[src/rtl/cursor_controller.sv]
`timescale 1ns/1ps
`default_nettype none
// +--------------------------------------------------------------------------+
// | Module      : cursor_controller                                          |
// | Description : Moves a drawing cursor from four direction buttons, with   |
// |               press-and-hold auto-repeat, and cycles the brush color on  |
// |               each btn_color press.                                      |
// |               Optional feature macro: CURSOR_WRAP_EN makes the cursor    |
// |               wrap at the canvas edges; when undefined it clamps.        |
// | Revision    : 1.0 - initial release                                      |
// +--------------------------------------------------------------------------+
module cursor_controller #(
   parameter int WIDTH        = 640,
   parameter int HEIGHT       = 480,
   parameter int REPEAT_DELAY = 25000000,
   parameter int REPEAT_RATE  = 2500000,
   parameter int COLOR_WIDTH  = 3
) (
   input  logic                        clk,
   input  logic                        reset_n,
   input  logic                        btn_up,
   input  logic                        btn_down,
   input  logic                        btn_left,
   input  logic                        btn_right,
   input  logic                        btn_color,
   output logic [$clog2(WIDTH)-1:0]    cursor_x,
   output logic [$clog2(HEIGHT)-1:0]   cursor_y,
   output logic [COLOR_WIDTH-1:0]      current_color,
   output logic                        moved
);

   // Coordinate widths; WIDTH and HEIGHT must be at least 2.
   localparam int c_XW      = $clog2(WIDTH);
   localparam int c_YW      = $clog2(HEIGHT);
   localparam int c_CNT_MAX = (REPEAT_DELAY > REPEAT_RATE) ? REPEAT_DELAY : REPEAT_RATE;
   localparam int c_CW      = $clog2(c_CNT_MAX + 1);

   localparam logic [c_CW-1:0]        c_DELAY_LOAD = c_CW'(REPEAT_DELAY - 1);
   localparam logic [c_CW-1:0]        c_RATE_LOAD  = c_CW'(REPEAT_RATE - 1);
   localparam logic [c_XW-1:0]        c_X_HOME     = c_XW'(WIDTH / 2);
   localparam logic [c_YW-1:0]        c_Y_HOME     = c_YW'(HEIGHT / 2);
   localparam logic [c_XW-1:0]        c_X_LAST     = c_XW'(WIDTH - 1);
   localparam logic [c_YW-1:0]        c_Y_LAST     = c_YW'(HEIGHT - 1);
   localparam logic [COLOR_WIDTH-1:0] c_COLOR_NONE = '0;
   localparam logic [COLOR_WIDTH-1:0] c_COLOR_BLUE = COLOR_WIDTH'(1);

   localparam logic [1:0] c_ST_IDLE   = 2'd0;
   localparam logic [1:0] c_ST_DELAY  = 2'd1;
   localparam logic [1:0] c_ST_REPEAT = 2'd2;

   logic [1:0]             r_state;
   logic [c_CW-1:0]        r_cnt;
   logic [3:0]             r_vec;
   logic [c_XW-1:0]        r_x;
   logic [c_YW-1:0]        r_y;
   logic                   r_moved;
   logic [COLOR_WIDTH-1:0] r_color;
   logic                   r_color_prev;

   logic [1:0]             w_dx;
   logic [1:0]             w_dy;
   logic [3:0]             w_vec;
   logic [c_XW:0]          w_x_sum;
   logic [c_YW:0]          w_y_sum;
   logic [c_XW-1:0]        w_x_next;
   logic [c_YW-1:0]        w_y_next;
   logic [1:0]             w_state_next;
   logic [c_CW-1:0]        w_cnt_next;
   logic [3:0]             w_vec_next;
   logic                   w_step;
   logic                   w_color_rise;
   logic [COLOR_WIDTH-1:0] w_color_inc;
   logic [COLOR_WIDTH-1:0] w_color_next;

   // Two-bit two's-complement direction per axis: +1, 0 or -1.
   assign w_dx  = {1'b0, btn_right} - {1'b0, btn_left};
   assign w_dy  = {1'b0, btn_down}  - {1'b0, btn_up};
   assign w_vec = {w_dx, w_dy};

   // Candidate positions, one bit wider so an underflow shows up in the MSB.
   assign w_x_sum = {1'b0, r_x} + {{(c_XW-1){w_dx[1]}}, w_dx};
   assign w_y_sum = {1'b0, r_y} + {{(c_YW-1){w_dy[1]}}, w_dy};

   // Resolve the next column, handling both canvas edges.
   always_comb begin
      w_x_next = w_x_sum[c_XW-1:0];
      if (w_dx[1] && w_x_sum[c_XW]) begin
`ifdef CURSOR_WRAP_EN
         w_x_next = c_X_LAST;
`else
         w_x_next = '0;
`endif
      end else if (!w_dx[1] && (w_x_sum > {1'b0, c_X_LAST})) begin
`ifdef CURSOR_WRAP_EN
         w_x_next = '0;
`else
         w_x_next = c_X_LAST;
`endif
      end
   end

   // Resolve the next row, handling both canvas edges.
   always_comb begin
      w_y_next = w_y_sum[c_YW-1:0];
      if (w_dy[1] && w_y_sum[c_YW]) begin
`ifdef CURSOR_WRAP_EN
         w_y_next = c_Y_LAST;
`else
         w_y_next = '0;
`endif
      end else if (!w_dy[1] && (w_y_sum > {1'b0, c_Y_LAST})) begin
`ifdef CURSOR_WRAP_EN
         w_y_next = '0;
`else
         w_y_next = c_Y_LAST;
`endif
      end
   end

   // Auto-repeat sequencing: decide when a step happens and what comes next.
   always_comb begin
      w_state_next = r_state;
      w_cnt_next   = r_cnt;
      w_vec_next   = r_vec;
      w_step       = 1'b0;
      case (r_state)
         c_ST_IDLE: begin
            if (w_vec != '0) begin
               w_step       = 1'b1;
               w_cnt_next   = c_DELAY_LOAD;
               w_vec_next   = w_vec;
               w_state_next = c_ST_DELAY;
            end
         end
         c_ST_DELAY, c_ST_REPEAT: begin
            if (w_vec == '0) begin
               w_state_next = c_ST_IDLE;
               w_cnt_next   = '0;
               w_vec_next   = '0;
            end else if (w_vec != r_vec) begin
               // A new combination restarts the hold as if freshly pressed.
               w_step       = 1'b1;
               w_cnt_next   = c_DELAY_LOAD;
               w_vec_next   = w_vec;
               w_state_next = c_ST_DELAY;
            end else if (r_cnt == '0) begin
               w_step       = 1'b1;
               w_cnt_next   = c_RATE_LOAD;
               w_state_next = c_ST_REPEAT;
            end else begin
               w_cnt_next   = r_cnt - c_CW'(1);
            end
         end
         default: begin
            w_state_next = c_ST_IDLE;
            w_cnt_next   = '0;
            w_vec_next   = '0;
         end
      endcase
   end

   // Next brush color: increment with wrap, never landing on the "no color" code.
   assign w_color_rise = btn_color & ~r_color_prev;
   assign w_color_inc  = r_color + COLOR_WIDTH'(1);
   assign w_color_next = (w_color_inc == c_COLOR_NONE) ? (w_color_inc + COLOR_WIDTH'(1))
                                                        : w_color_inc;

   // Repeat state, down-counter and latched direction.
   always_ff @(posedge clk or negedge reset_n) begin
      if (!reset_n) begin
         r_state <= c_ST_IDLE;
         r_cnt   <= '0;
         r_vec   <= '0;
      end else begin
         r_state <= w_state_next;
         r_cnt   <= w_cnt_next;
         r_vec   <= w_vec_next;
      end
   end

   // Cursor position and the moved pulse; a fully clamped step is not a move.
   always_ff @(posedge clk or negedge reset_n) begin
      if (!reset_n) begin
         r_x     <= c_X_HOME;
         r_y     <= c_Y_HOME;
         r_moved <= 1'b0;
      end else begin
         r_moved <= w_step && ((w_x_next != r_x) || (w_y_next != r_y));
         if (w_step) begin
            r_x <= w_x_next;
            r_y <= w_y_next;
         end
      end
   end

   // Brush color advances once per btn_color rising edge.
   always_ff @(posedge clk or negedge reset_n) begin
      if (!reset_n) begin
         r_color      <= c_COLOR_BLUE;
         r_color_prev <= 1'b0;
      end else begin
         r_color_prev <= btn_color;
         if (w_color_rise) begin
            r_color <= w_color_next;
         end
      end
   end

   assign cursor_x      = r_x;
   assign cursor_y      = r_y;
   assign current_color = r_color;
   assign moved         = r_moved;

endmodule
`default_nettype wire

[config.mk]
export PLATFORM = ihp-sg13g2
export DESIGN_NAME = cursor_controller
export DESIGN_NICKNAME = d
export VERILOG_FILES = /design/src/rtl/cursor_controller.sv
export SDC_FILE = /design/constraint.sdc
export NUM_CORES = 1
export LEC_CHECK = 0
export BUFFER_PORTS_ARGS = -buffer_cell sg13g2_buf_2
export CAP_MARGIN = 5
export CORE_UTILIZATION = 59
export DETAILED_ROUTE_END_ITERATION = 7
export PLACE_DENSITY = 0.8
export SETUP_SLACK_MARGIN = 0.15
export SLEW_MARGIN = 25
export SYNTH_ARGS = -nofsm -noshare
export SYNTH_HDL_FRONTEND = slang
export SYNTH_SLANG_ARGS = --single-unit
export TNS_END_PERCENT = 5
[constraint.sdc]
create_clock -name clk -period 2.5 [get_ports clk]
set_clock_uncertainty 0.2 [all_clocks]
set_input_delay 0.125 -clock clk [delete_from_list [all_inputs] [get_ports clk]]
set_output_delay 0.125 -clock clk [all_outputs]
set_load 0.01 [all_outputs]
# Word level (Yosys, flattened, before mapping)
# Index checks and enable logic that the tools add are counted.
dict set report word_totals {
  regBits 55
  input_bits 7
  output_inout_bits 23
}
dict set report classes {
  addsub 7
  n_lt_le_gt_ge 2
  eq_ne 8
  mux 24
  bitwise 2
  n_reduce_logical 16
}
# op n
set ops {}
lappend ops {{25-bit two-way mux} 4}
lappend ops {{25-bit one-hot mux with 2 select lines} 1}
lappend ops {{25-bit zero test} 1}
lappend ops {{25-bit by 1-bit subtractor with 25-bit output, second input constant} 1}
lappend ops {{10-bit two-way mux} 2}
lappend ops {{9-bit two-way mux} 2}
lappend ops {{4-bit two-way mux} 3}
lappend ops {{10-bit by 11-bit adder with 11-bit output} 1}
lappend ops {{11-bit by 10-bit > comparator with 1-bit output, second input constant} 1}
lappend ops {{9-bit by 10-bit adder with 10-bit output} 1}
lappend ops {{10-bit by 9-bit > comparator with 1-bit output, second input constant} 1}
lappend ops {{10-bit != test} 1}
lappend ops {{9-bit != test} 1}
lappend ops {{2-bit two-way mux} 4}
lappend ops {{4-bit one-hot mux with 2 select lines} 1}
lappend ops {{3-bit by 1-bit adder with 3-bit output, second input constant} 2}
lappend ops {{1-bit logical AND} 5}
lappend ops {{4-bit zero test} 1}
lappend ops {{1-bit two-way mux} 4}
lappend ops {{4-bit != test} 1}
lappend ops {{4-bit != test, second input constant} 1}
lappend ops {{2-bit one-hot mux with 2 select lines} 1}
lappend ops {{2-bit AND reduction} 2}
lappend ops {{4-bit nonzero test} 1}
lappend ops {{14 further kinds} 16}

# Logic depth before layout (Yosys ltp)
# Gate-level depths: netlist (run 1).
dict set report logic_depth {
  depth_word 9
  ltp_mapped 10
  mapped_depth_nobuf 6
}

# Worst setup path before layout (run 1)
# Ideal clock, no wire load.
dict set report synth_timing {
  path_kind {flip-flop to flip-flop}
  from {reg r_cnt[11]}
  to {reg r_y[6], in the netlist cursor_y[6]}
  setup_time_ns 0.130
  arrival_ns 1.274
  path_slack_ns 0.896
  stages_incl_launch_ff 10
  n_path_buf 3
  cell_sequence {dfrbpq_1 or4_1 or4_1 or4_1 buf_4 and3_1 buf_4 nor2_2 buf_8 a22oi_1}
}
dict set report synth_between {
  elab_chain_len 5
}
# element line_no
set synth_rtl {}
lappend synth_rtl {{from (decl)} 52} ;# logic [c_CW-1:0] r_cnt;
lappend synth_rtl {{from (signal assigned)} 176} ;# r_cnt <= w_cnt_next;
lappend synth_rtl {{25-bit zero test} 146} ;# end else if (r_cnt == '0) begin
lappend synth_rtl {{1-bit two-way mux} 146}
lappend synth_rtl {{1-bit two-way mux} 140} ;# end else if (w_vec != r_vec) begin
lappend synth_rtl {{1-bit two-way mux} 136} ;# if (w_vec == '0) begin
lappend synth_rtl {{1-bit one-hot mux with 2 select lines} 126} ;# case (r_state)
lappend synth_rtl {{to (signal assigned)} 185} ;# r_y <= c_Y_HOME;
lappend synth_rtl {{to (signal assigned)} 191} ;# r_y <= w_y_next;
lappend synth_rtl {{to (decl)} 55} ;# logic [c_YW-1:0] r_y;
# No other way between the ends.
# A chain may end at the register's enable or synchronous reset.

# Worst setup path in the final report (run 1)
dict set report layout_timing {
  from {reg r_cnt[0]}
  to {reg r_y[4], in the netlist cursor_y[4]}
}
# Same word-level chain as after synthesis.

==> metrics.yaml, run 1 <==
vdd_ir_drop_max_mv: 4.11
avgSynthCellArea_um2: 14.2
dr.pass1.iters: 4
clock.fmax_mhz: 477
wire_per_inst_um: 24.5
ff2ff_path_depth: 7
ys.warnings.count: 1
fillers: 609
cp_data_required_time_ns: 2.42
diodes: 0
cts_tree: "done"
p_int_mw: 1.90
r2r_setup_slack_ns: 0.40
status: "completed"
setup_slack_ns: 0.404
p_seq_frac: 0.606
drive_gt1_frac: 0.110
yosysSeqAreaShare: 0.397
area_delta_synth_final_pct: 3.39
coreArea_mm2: 0.0113
num_vias: 3501
stdcell_area_mm2: 0.00702
gr-total-overflow: 0
finalHoldViolations: 0
power_mw: 2.69
dpl.hpwl_um: 9500
nets: 516
gp_congestion: 0.469
antenna_found_initial: 0
worst_pin_slew_ns: 0.410
crit_path_start_kind: "register"
htree_levels: 3
slew_headroom: 0.837
drc: 0
final_max_slew_viol_count: 0
grt_pass1_vias: 3555
p_leak_nw: 296
grt_pass1_wl_um: 21300
yosys_most_used_dff: "dfrbpq_1"
place_area_mm2: 0.00685
p_comb_frac: 0.277
cts_setup_buffers: 0
routed_wl_um: 12400
drt_first_iter_violations: 373
cp-end-kind: "register"
whs_path_depth: 1
finalSetupTns_ns: 0
ys_types: 35
clockBufferDepth: 2
arrival_ns: 2.01
cellPowerDensity_mw_per_mm2: 383
clk_pin_slew_ns: 0.05
reg2reg_from: "r_cnt[0]"
synth_nets: 484
numClockSinks: 55
pwr-share-clk: 0.117
dieHeight_um: 142
finish.utilization: 0.622
die-area_mm2: 0.0202
grt_use_total: 0.0898
layout_worst_path_cycle_share: 0.838
cap_violations: 0
via_per_inst: 6.89
min_from: "current_color[2]"
ant_nets: 0
drv_fanout: 0
cts_root_buffer: "buf_4"
port_buffers: 29
num_tap_cells: 0
grt_setup_unrepaired: "no"
synth_area_mm2: 0.00679
die_w_um: 142
critical_path_class: "register to register"
netSwitchingFraction: 0.294
hold_class: "register to register"
io_pins: 30
synth_cells: 477
p_switching_mw: 0.791
start_util: 0.602
pre_cts_ws_ns: 0.433
whs_endpoint: "current_color[2]"
numCtsBuffers: 9
setup_violations: 0
grt_start_max_net_pins: 9
cp_max_fo: 8
ys_seq_elements: 55
rr_endpoint: "cursor_y[4]"
clock_latency_ns: 0.23
row_count: 28
fin_crit_ns: 2.10
## flip-flops by register name, indices dropped and copies added, names as in the netlist
signal,flops
r_cnt,25
cursor_x,10
cursor_y,9
r_vec,4
current_color,3
r_state,2
moved,1
r_color_prev,1
## per-layer routing
layer,up-vias,routed length (um),share of wire,GRT usage
Metal5,-,24,0.0019,0
Metal4,2,638,0.051,0.00254
Metal3,128,5660,0.46,0.138
Metal2,1602,6100,0.49,0.230
Metal1,1769,-,-,-
## worst max-delay path, stage by stage (launching register included)
cell and delay, ns:
dfrbpq_1 0.24, nor3_2 0.23, nand4_1 0.28, or4_1 0.31, and3_1 0.20, nor2_2 0.22, buf_1 0.20, a22oi_1 0.10
## cells in the final DEF, fill, tap and decap left out, drive strengths merged
cell and count:
buf 68, nand4 8, inv 28, a221oi 5, xor2 3, a21o 10, or3 2, or2 7
a21oi 57, mux2 6, nor3 17, nor2 32, nor4 12, and3 5, nand3b 10, a22oi 12
nand2b 14, dlygate4sd3 2, xnor2 8, or4 8, nor2b 9, nand2 49, and2 8, and4 2
dfrbpq 55, o21ai 46, nand3 25
## cells by family (layout without fill, tap and decap cells)
| logic type | count (synthesis) | in the layout | synth area share |
|---|---|---|---|
| multiplexers | 6 | 6 | 0.0160 |
| XOR/XNOR | 11 | 11 | 0.0235 |
| flip-flops | 55 | 55 | 0.397 |
| AO/OA/AOI/OAI | 130 | 130 | 0.194 |
| buffers and inverters | 67 | 98 | 0.0834 |
| AND/OR/NAND/NOR | 208 | 208 | 0.286 |
## how the worst max path moves through the flow
| stage | endpoint | cells after the start | start |
|---|---|---|---|
| 6_report | cursor_y[4] | 7 | r_cnt[0] |
| 3_5_place_dp | cursor_y[4] | 7 | r_cnt[8] |
| 4_1_cts | cursor_y[4] | 7 | r_cnt[8] |
| 3_3_place_gp | cursor_y[6] | 7 | r_cnt[8] |
| 2_1_floorplan | cursor_y[6] | 9 | r_cnt[11] |
| 5_1_grt | cursor_y[4] | 7 | r_cnt[0] |
## cells in the mapped netlist, types with 6 or more instances
library cell,instances,area (um^2)
o21ai_1,46,417
or4_1,8,116
nand3b_1,10,127
nor3_1,15,136
a21oi_2,10,145
buf_4,7,102
a21o_1,10,127
inv_1,27,147
buf_1,22,160
nor2b_1,9,81.6
a22oi_1,12,130
nand4_1,8,87.1
nand3_1,25,227
nor2_1,30,218
nand2b_1,14,127
xnor2_1,8,116
dfrbpq_1,55,2690
nor4_1,10,109
nand2_1,48,348
and2_1,8,72.6
a21oi_1,47,426
mux2_1,6,109
or2_1,7,63.5
buf_2,7,63.5
## power groups by stage
stage | logic (mW) | registers [mW] | clock network, mW
floorplan | 0.567 | 1.58 | 0
global placement | 0.719 | 1.64 | 0
detailed placement | 0.739 | 1.64 | 0
CTS | 0.745 | 1.63 | 0.329
global route | 0.837 | 1.66 | 0.355
finish | 0.743 | 1.63 | 0.316
## metrics by stage
stage	cells	hold slack (ns)
floorplan	477	-0.0428
global placement	496	0.0234
detailed placement	496	0.0273
CTS	508	0.0916
global route	508	0.113
finish	508	0.0967
## area by class of cell
class	count	area, um^2	area share
inverter	27	147	0.0209
multi-input combinational	355	3530	0.503
clock inverter	1	5.44	0.000776
sequential	55	2690	0.384
timing repair buffer	61	513	0.0732
clock buffer	9	131	0.0186
## what timing repair did
action / 4_1_cts / 5_1_grt
gates resized for setup: 0 / 0
endpoints found under the setup margin: 0 / 0
hold buffers: 2 / 0
endpoints found under the hold margin: 9 / 0
Note: power is estimated with default switching activity, not from simulation.
==> run 2: changes to the inputs <==
--- a/config.mk
+++ b/config.mk
@@ -5,11 +5,12 @@
 export SDC_FILE = /design/constraint.sdc
 export NUM_CORES = 1
 export LEC_CHECK = 0
+export ABC_AREA = 1
 export BUFFER_PORTS_ARGS = -buffer_cell sg13g2_buf_2
 export CAP_MARGIN = 5
-export CORE_UTILIZATION = 59
+export CORE_UTILIZATION = 55
 export DETAILED_ROUTE_END_ITERATION = 7
-export PLACE_DENSITY = 0.8
+export PLACE_DENSITY = 0.78
 export SETUP_SLACK_MARGIN = 0.15
 export SLEW_MARGIN = 25
 export SYNTH_ARGS = -nofsm -noshare
==> constraint.sdc (replaced) <==
create_clock -name clk -period 1.85 [get_ports clk]
set_clock_uncertainty 0.2 [all_clocks]
set_input_delay 0.0925 -clock clk [delete_from_list [all_inputs] [get_ports clk]]
set_output_delay 0.0925 -clock clk [all_outputs]
set_load 0.01 [all_outputs]
==> metrics.yaml, run 2 <==
status: "finished, violations left"
violations: "setup timing"
gr-total-overflow: 0  # unchanged
synth_nets: 514  # +6.2%
mostFrequentLayoutCell: "buf_1"
via_per_inst: 5.47  # -21%
nets: 690  # +34%
mostFrequentLayoutCells: "134 x buf_1, 116 x nand2_1, 64 x inv_1"
synth_cells: 507  # +6.3%
layout_worst_path_cycle_share: 1.32  # +0.483
crit_path_cell_trace: "nor3_2 > nand2b_2 > nor2_2 > nand2_2 > nor4_2 > nand2b_2 > nor2_2 > nand2_2 > nor2_2 > nand2b_2 > nor2_2 > nand2_2 > nor2_2 > nand2_2 > nor2_2 > nand3_1 > nor3_2 > nand3_1 > a21oi_2 > buf_8 > buf_2 > nor2_1 > a21oi_1"
p_leak_nw: 262  # -12%
ff2ff_path_depth: 23  # +16
synth_top_area_frac: 0.399  # +0.00245
whs_endpoint: "current_color[2]"
numClockSinks: 55  # unchanged
dpl.hpwl_um: 10400  # +9.4%
crit_path_start_kind: "register"
whs_path_depth: 1  # unchanged
yosysSeqAreaShare: 0.399  # +0.00245
clock.fmax_mhz: 409  # -14%
cp-end-kind: "register"
worst_pin_slew_ns: 0.317  # -0.0923 ns
cp_max_fo: 8  # unchanged
cpPeakStageDelay_ns: 0.20  # -0.11 ns
reg2reg_from: "r_cnt[0]"
ys_types: 31  # -11%
avgSynthCellArea_um2: 13.3  # -6.5%
top_register: "r_cnt"
arrival_ns: 2.36  # +0.35 ns
multi_input_area_mm2: 0.00351  # -0.62%
yosys.area.top_type: "dfrbpq_1"
htree_levels: 3  # unchanged
ant_nets: 0  # unchanged
ys_top_cells_by_area: "dfrbpq_1 40%, nand2_1 13%, xnor2_1 9.0%"
finalHoldViolations: 0  # unchanged
cellPowerDensity_mw_per_mm2: 662  # +73%
finish.utilization: 0.705  # +0.0824
drv_fanout: 0  # unchanged
dr.pass1.iters: 4  # unchanged
die_w_um: 146  # +2.5%
routed_wl_um: 12900  # +3.6%
fillers: 583  # -4.3%
grt_setup_unrepaired: "yes"
rr_endpoint: "cursor_x[1]"
cp_num_buf_inv: 2  # +1
wire_per_inst_um: 18.9  # -23%
synth_area_mm2: 0.00675  # -0.61%
synth_commonest_cells: "119 x nand2_1, 64 x inv_1, 55 x dfrbpq_1, 55 x nor2_1, 42 x xnor2_1"
ys_seq_elements: 55  # unchanged
synth_most_common_cell: "nand2_1"
fin_crit_ns: 2.45  # +0.349 ns
start_util: 0.577  # -0.0245
antenna_found_initial: 0  # unchanged
coreArea_mm2: 0.0117  # +3.6%
clock_latency_ns: 0.23  # about the same
drc: 0  # unchanged
critical_path_class: "register to register"
ys.warnings.count: 1  # unchanged
die-area_mm2: 0.0212  # +5.0%
crit_family: "simple AND/OR/NAND/NOR gates"
cap_violations: 0  # unchanged
setup_slack_ns: -0.595  # -0.999 ns
cts_tree: "done"
drt_first_iter_violations: 230  # -38%
seq_area_mm2: 0.00270  # about the same
vdd_ir_drop_max_mv: 14.1  # +240%
gp_congestion: 0.453  # -3.4%
row_count: 28  # unchanged
crit_path_frequent_cell: "nor2_2"
clockBufferDepth: 2  # unchanged
dieHeight_um: 146  # +2.5%
setup_violations: 37  # +37
slew_headroom: 0.873  # +0.0368
grt_pass1_vias: 3693  # +3.9%
grt_pass1_wl_um: 21700  # +1.5%
diodes: 0  # unchanged
hold_class: "register to register"
grt_start_max_net_pins: 9  # unchanged
min_from: "current_color[2]"
area_delta_synth_final_pct: 22.1
yosys_most_used_dff: "dfrbpq_1"
largest_reg_flops: 25  # unchanged
drive_gt1_frac: 0.136  # +0.0261
num_vias: 3732  # +6.6%
r2r_setup_slack_ns: -0.60  # -1.00 ns
cp_data_required_time_ns: 1.76  # -0.66 ns
critPathSlowestCell: "dfrbpq_2"
io_pins: 30  # unchanged
grt_use_total: 0.0854  # -0.00446
final_max_slew_viol_count: 0  # unchanged
port_buffers: 29  # unchanged
numCtsBuffers: 9  # unchanged
cts_root_buffer: "buf_4"
pre_cts_ws_ns: -0.547  # -0.980 ns
clk_pin_slew_ns: 0.05  # about the same
num_tap_cells: 0  # unchanged
run 2: cell count changes in the layout (fill, tap and decap cells not counted), sizes merged, moves of 22 or more:
cell	previous run	this run
nor2	32	61
inv	28	65
o21ai	46	24
nand2	49	126
xnor2	8	42
buf	68	189
a21oi	57	33
run 2: area by class of cell:
| type | count | share of cell area |
|---|---|---|
| Timing Repair Buffer | 182 | 0.187 |
| Multi-Input combinational cell | 371 | 0.426 |
| Inverter | 64 | 0.0430 |
| Clock inverter | 1 | 0.000661 |
| Sequential cell | 55 | 0.327 |
| Clock buffer | 9 | 0.0159 |
run 2: report_power, final:
group | switching, mW | internal [mW] | total (mW)
Combinational | 1.51 | 1.26 | 2.77
Sequential | 0.157 | 2.09 | 2.24
Clock | 0.252 | 0.181 | 0.434
Total | 1.92 | 3.53 | 5.45
run 2: timing repair:
item	CTS	global route
resized for setup	5	7
pin swaps	0	1
hold endpoints to repair	7	0
setup endpoints to repair	38	41
hold buffers	2	0
setup buffers	0	8
run 2: cells by family (layout without fill, tap and decap cells):
logic type,after synthesis,count (layout),share of synthesized area
and+or+nand+nor,253,253,0.305
AOI/OAI and AO/OA,71,71,0.109
DFF,55,55,0.399
muxes,1,1,0.00269
buffers and inverters,81,256,0.0845
xor gates and xnor gates,46,46,0.0990
run 2: layer usage:
metal   part of all wire  wire length [um]  vias to the layer above  GRT usage
Metal4             0.035               451                        0          0
Metal1                 -                 -                     1988          -
Metal2              0.57              7320                     1652      0.237
Metal5                 0                 0                        -          0
Metal3              0.40              5100                       92      0.119
run 2: through the flow:
| step | cell area [um^2] | total power [mW] | cells | hold slack [ns] | setup TNS [ns] |
|---|---|---|---|---|---|
| 2_1_floorplan | 6750 | 3.93 | 507 | -0.0753 | -21.08 |
| 3_3_place_gp | 7950 | 4.86 | 662 | -0.00972 | -14.11 |
| 3_5_place_dp | 7950 | 4.99 | 662 | -0.00890 | -18.23 |
| 4_1_cts | 8140 | 5.44 | 674 | 0.103 | -18.22 |
| 5_1_grt | 8230 | 5.87 | 682 | 0.115 | -26.13 |
| 6_report | 8230 | 5.45 | 682 | 0.0995 | -19.58 |
run 2: worst max-delay path by stage:
stage,from,end,slack (ns),depth (start not counted)
after floorplan,r_cnt[0],cursor_x[7],-0.66,22
after global placement,r_cnt[0],cursor_y[8],-0.43,23
after detailed placement,btn_right,moved,-0.55,23
after CTS,r_cnt[0],cursor_y[8],-0.56,23
after global routing,r_cnt[0],cursor_x[4],-0.78,23
final,r_cnt[0],cursor_x[1],-0.60,23
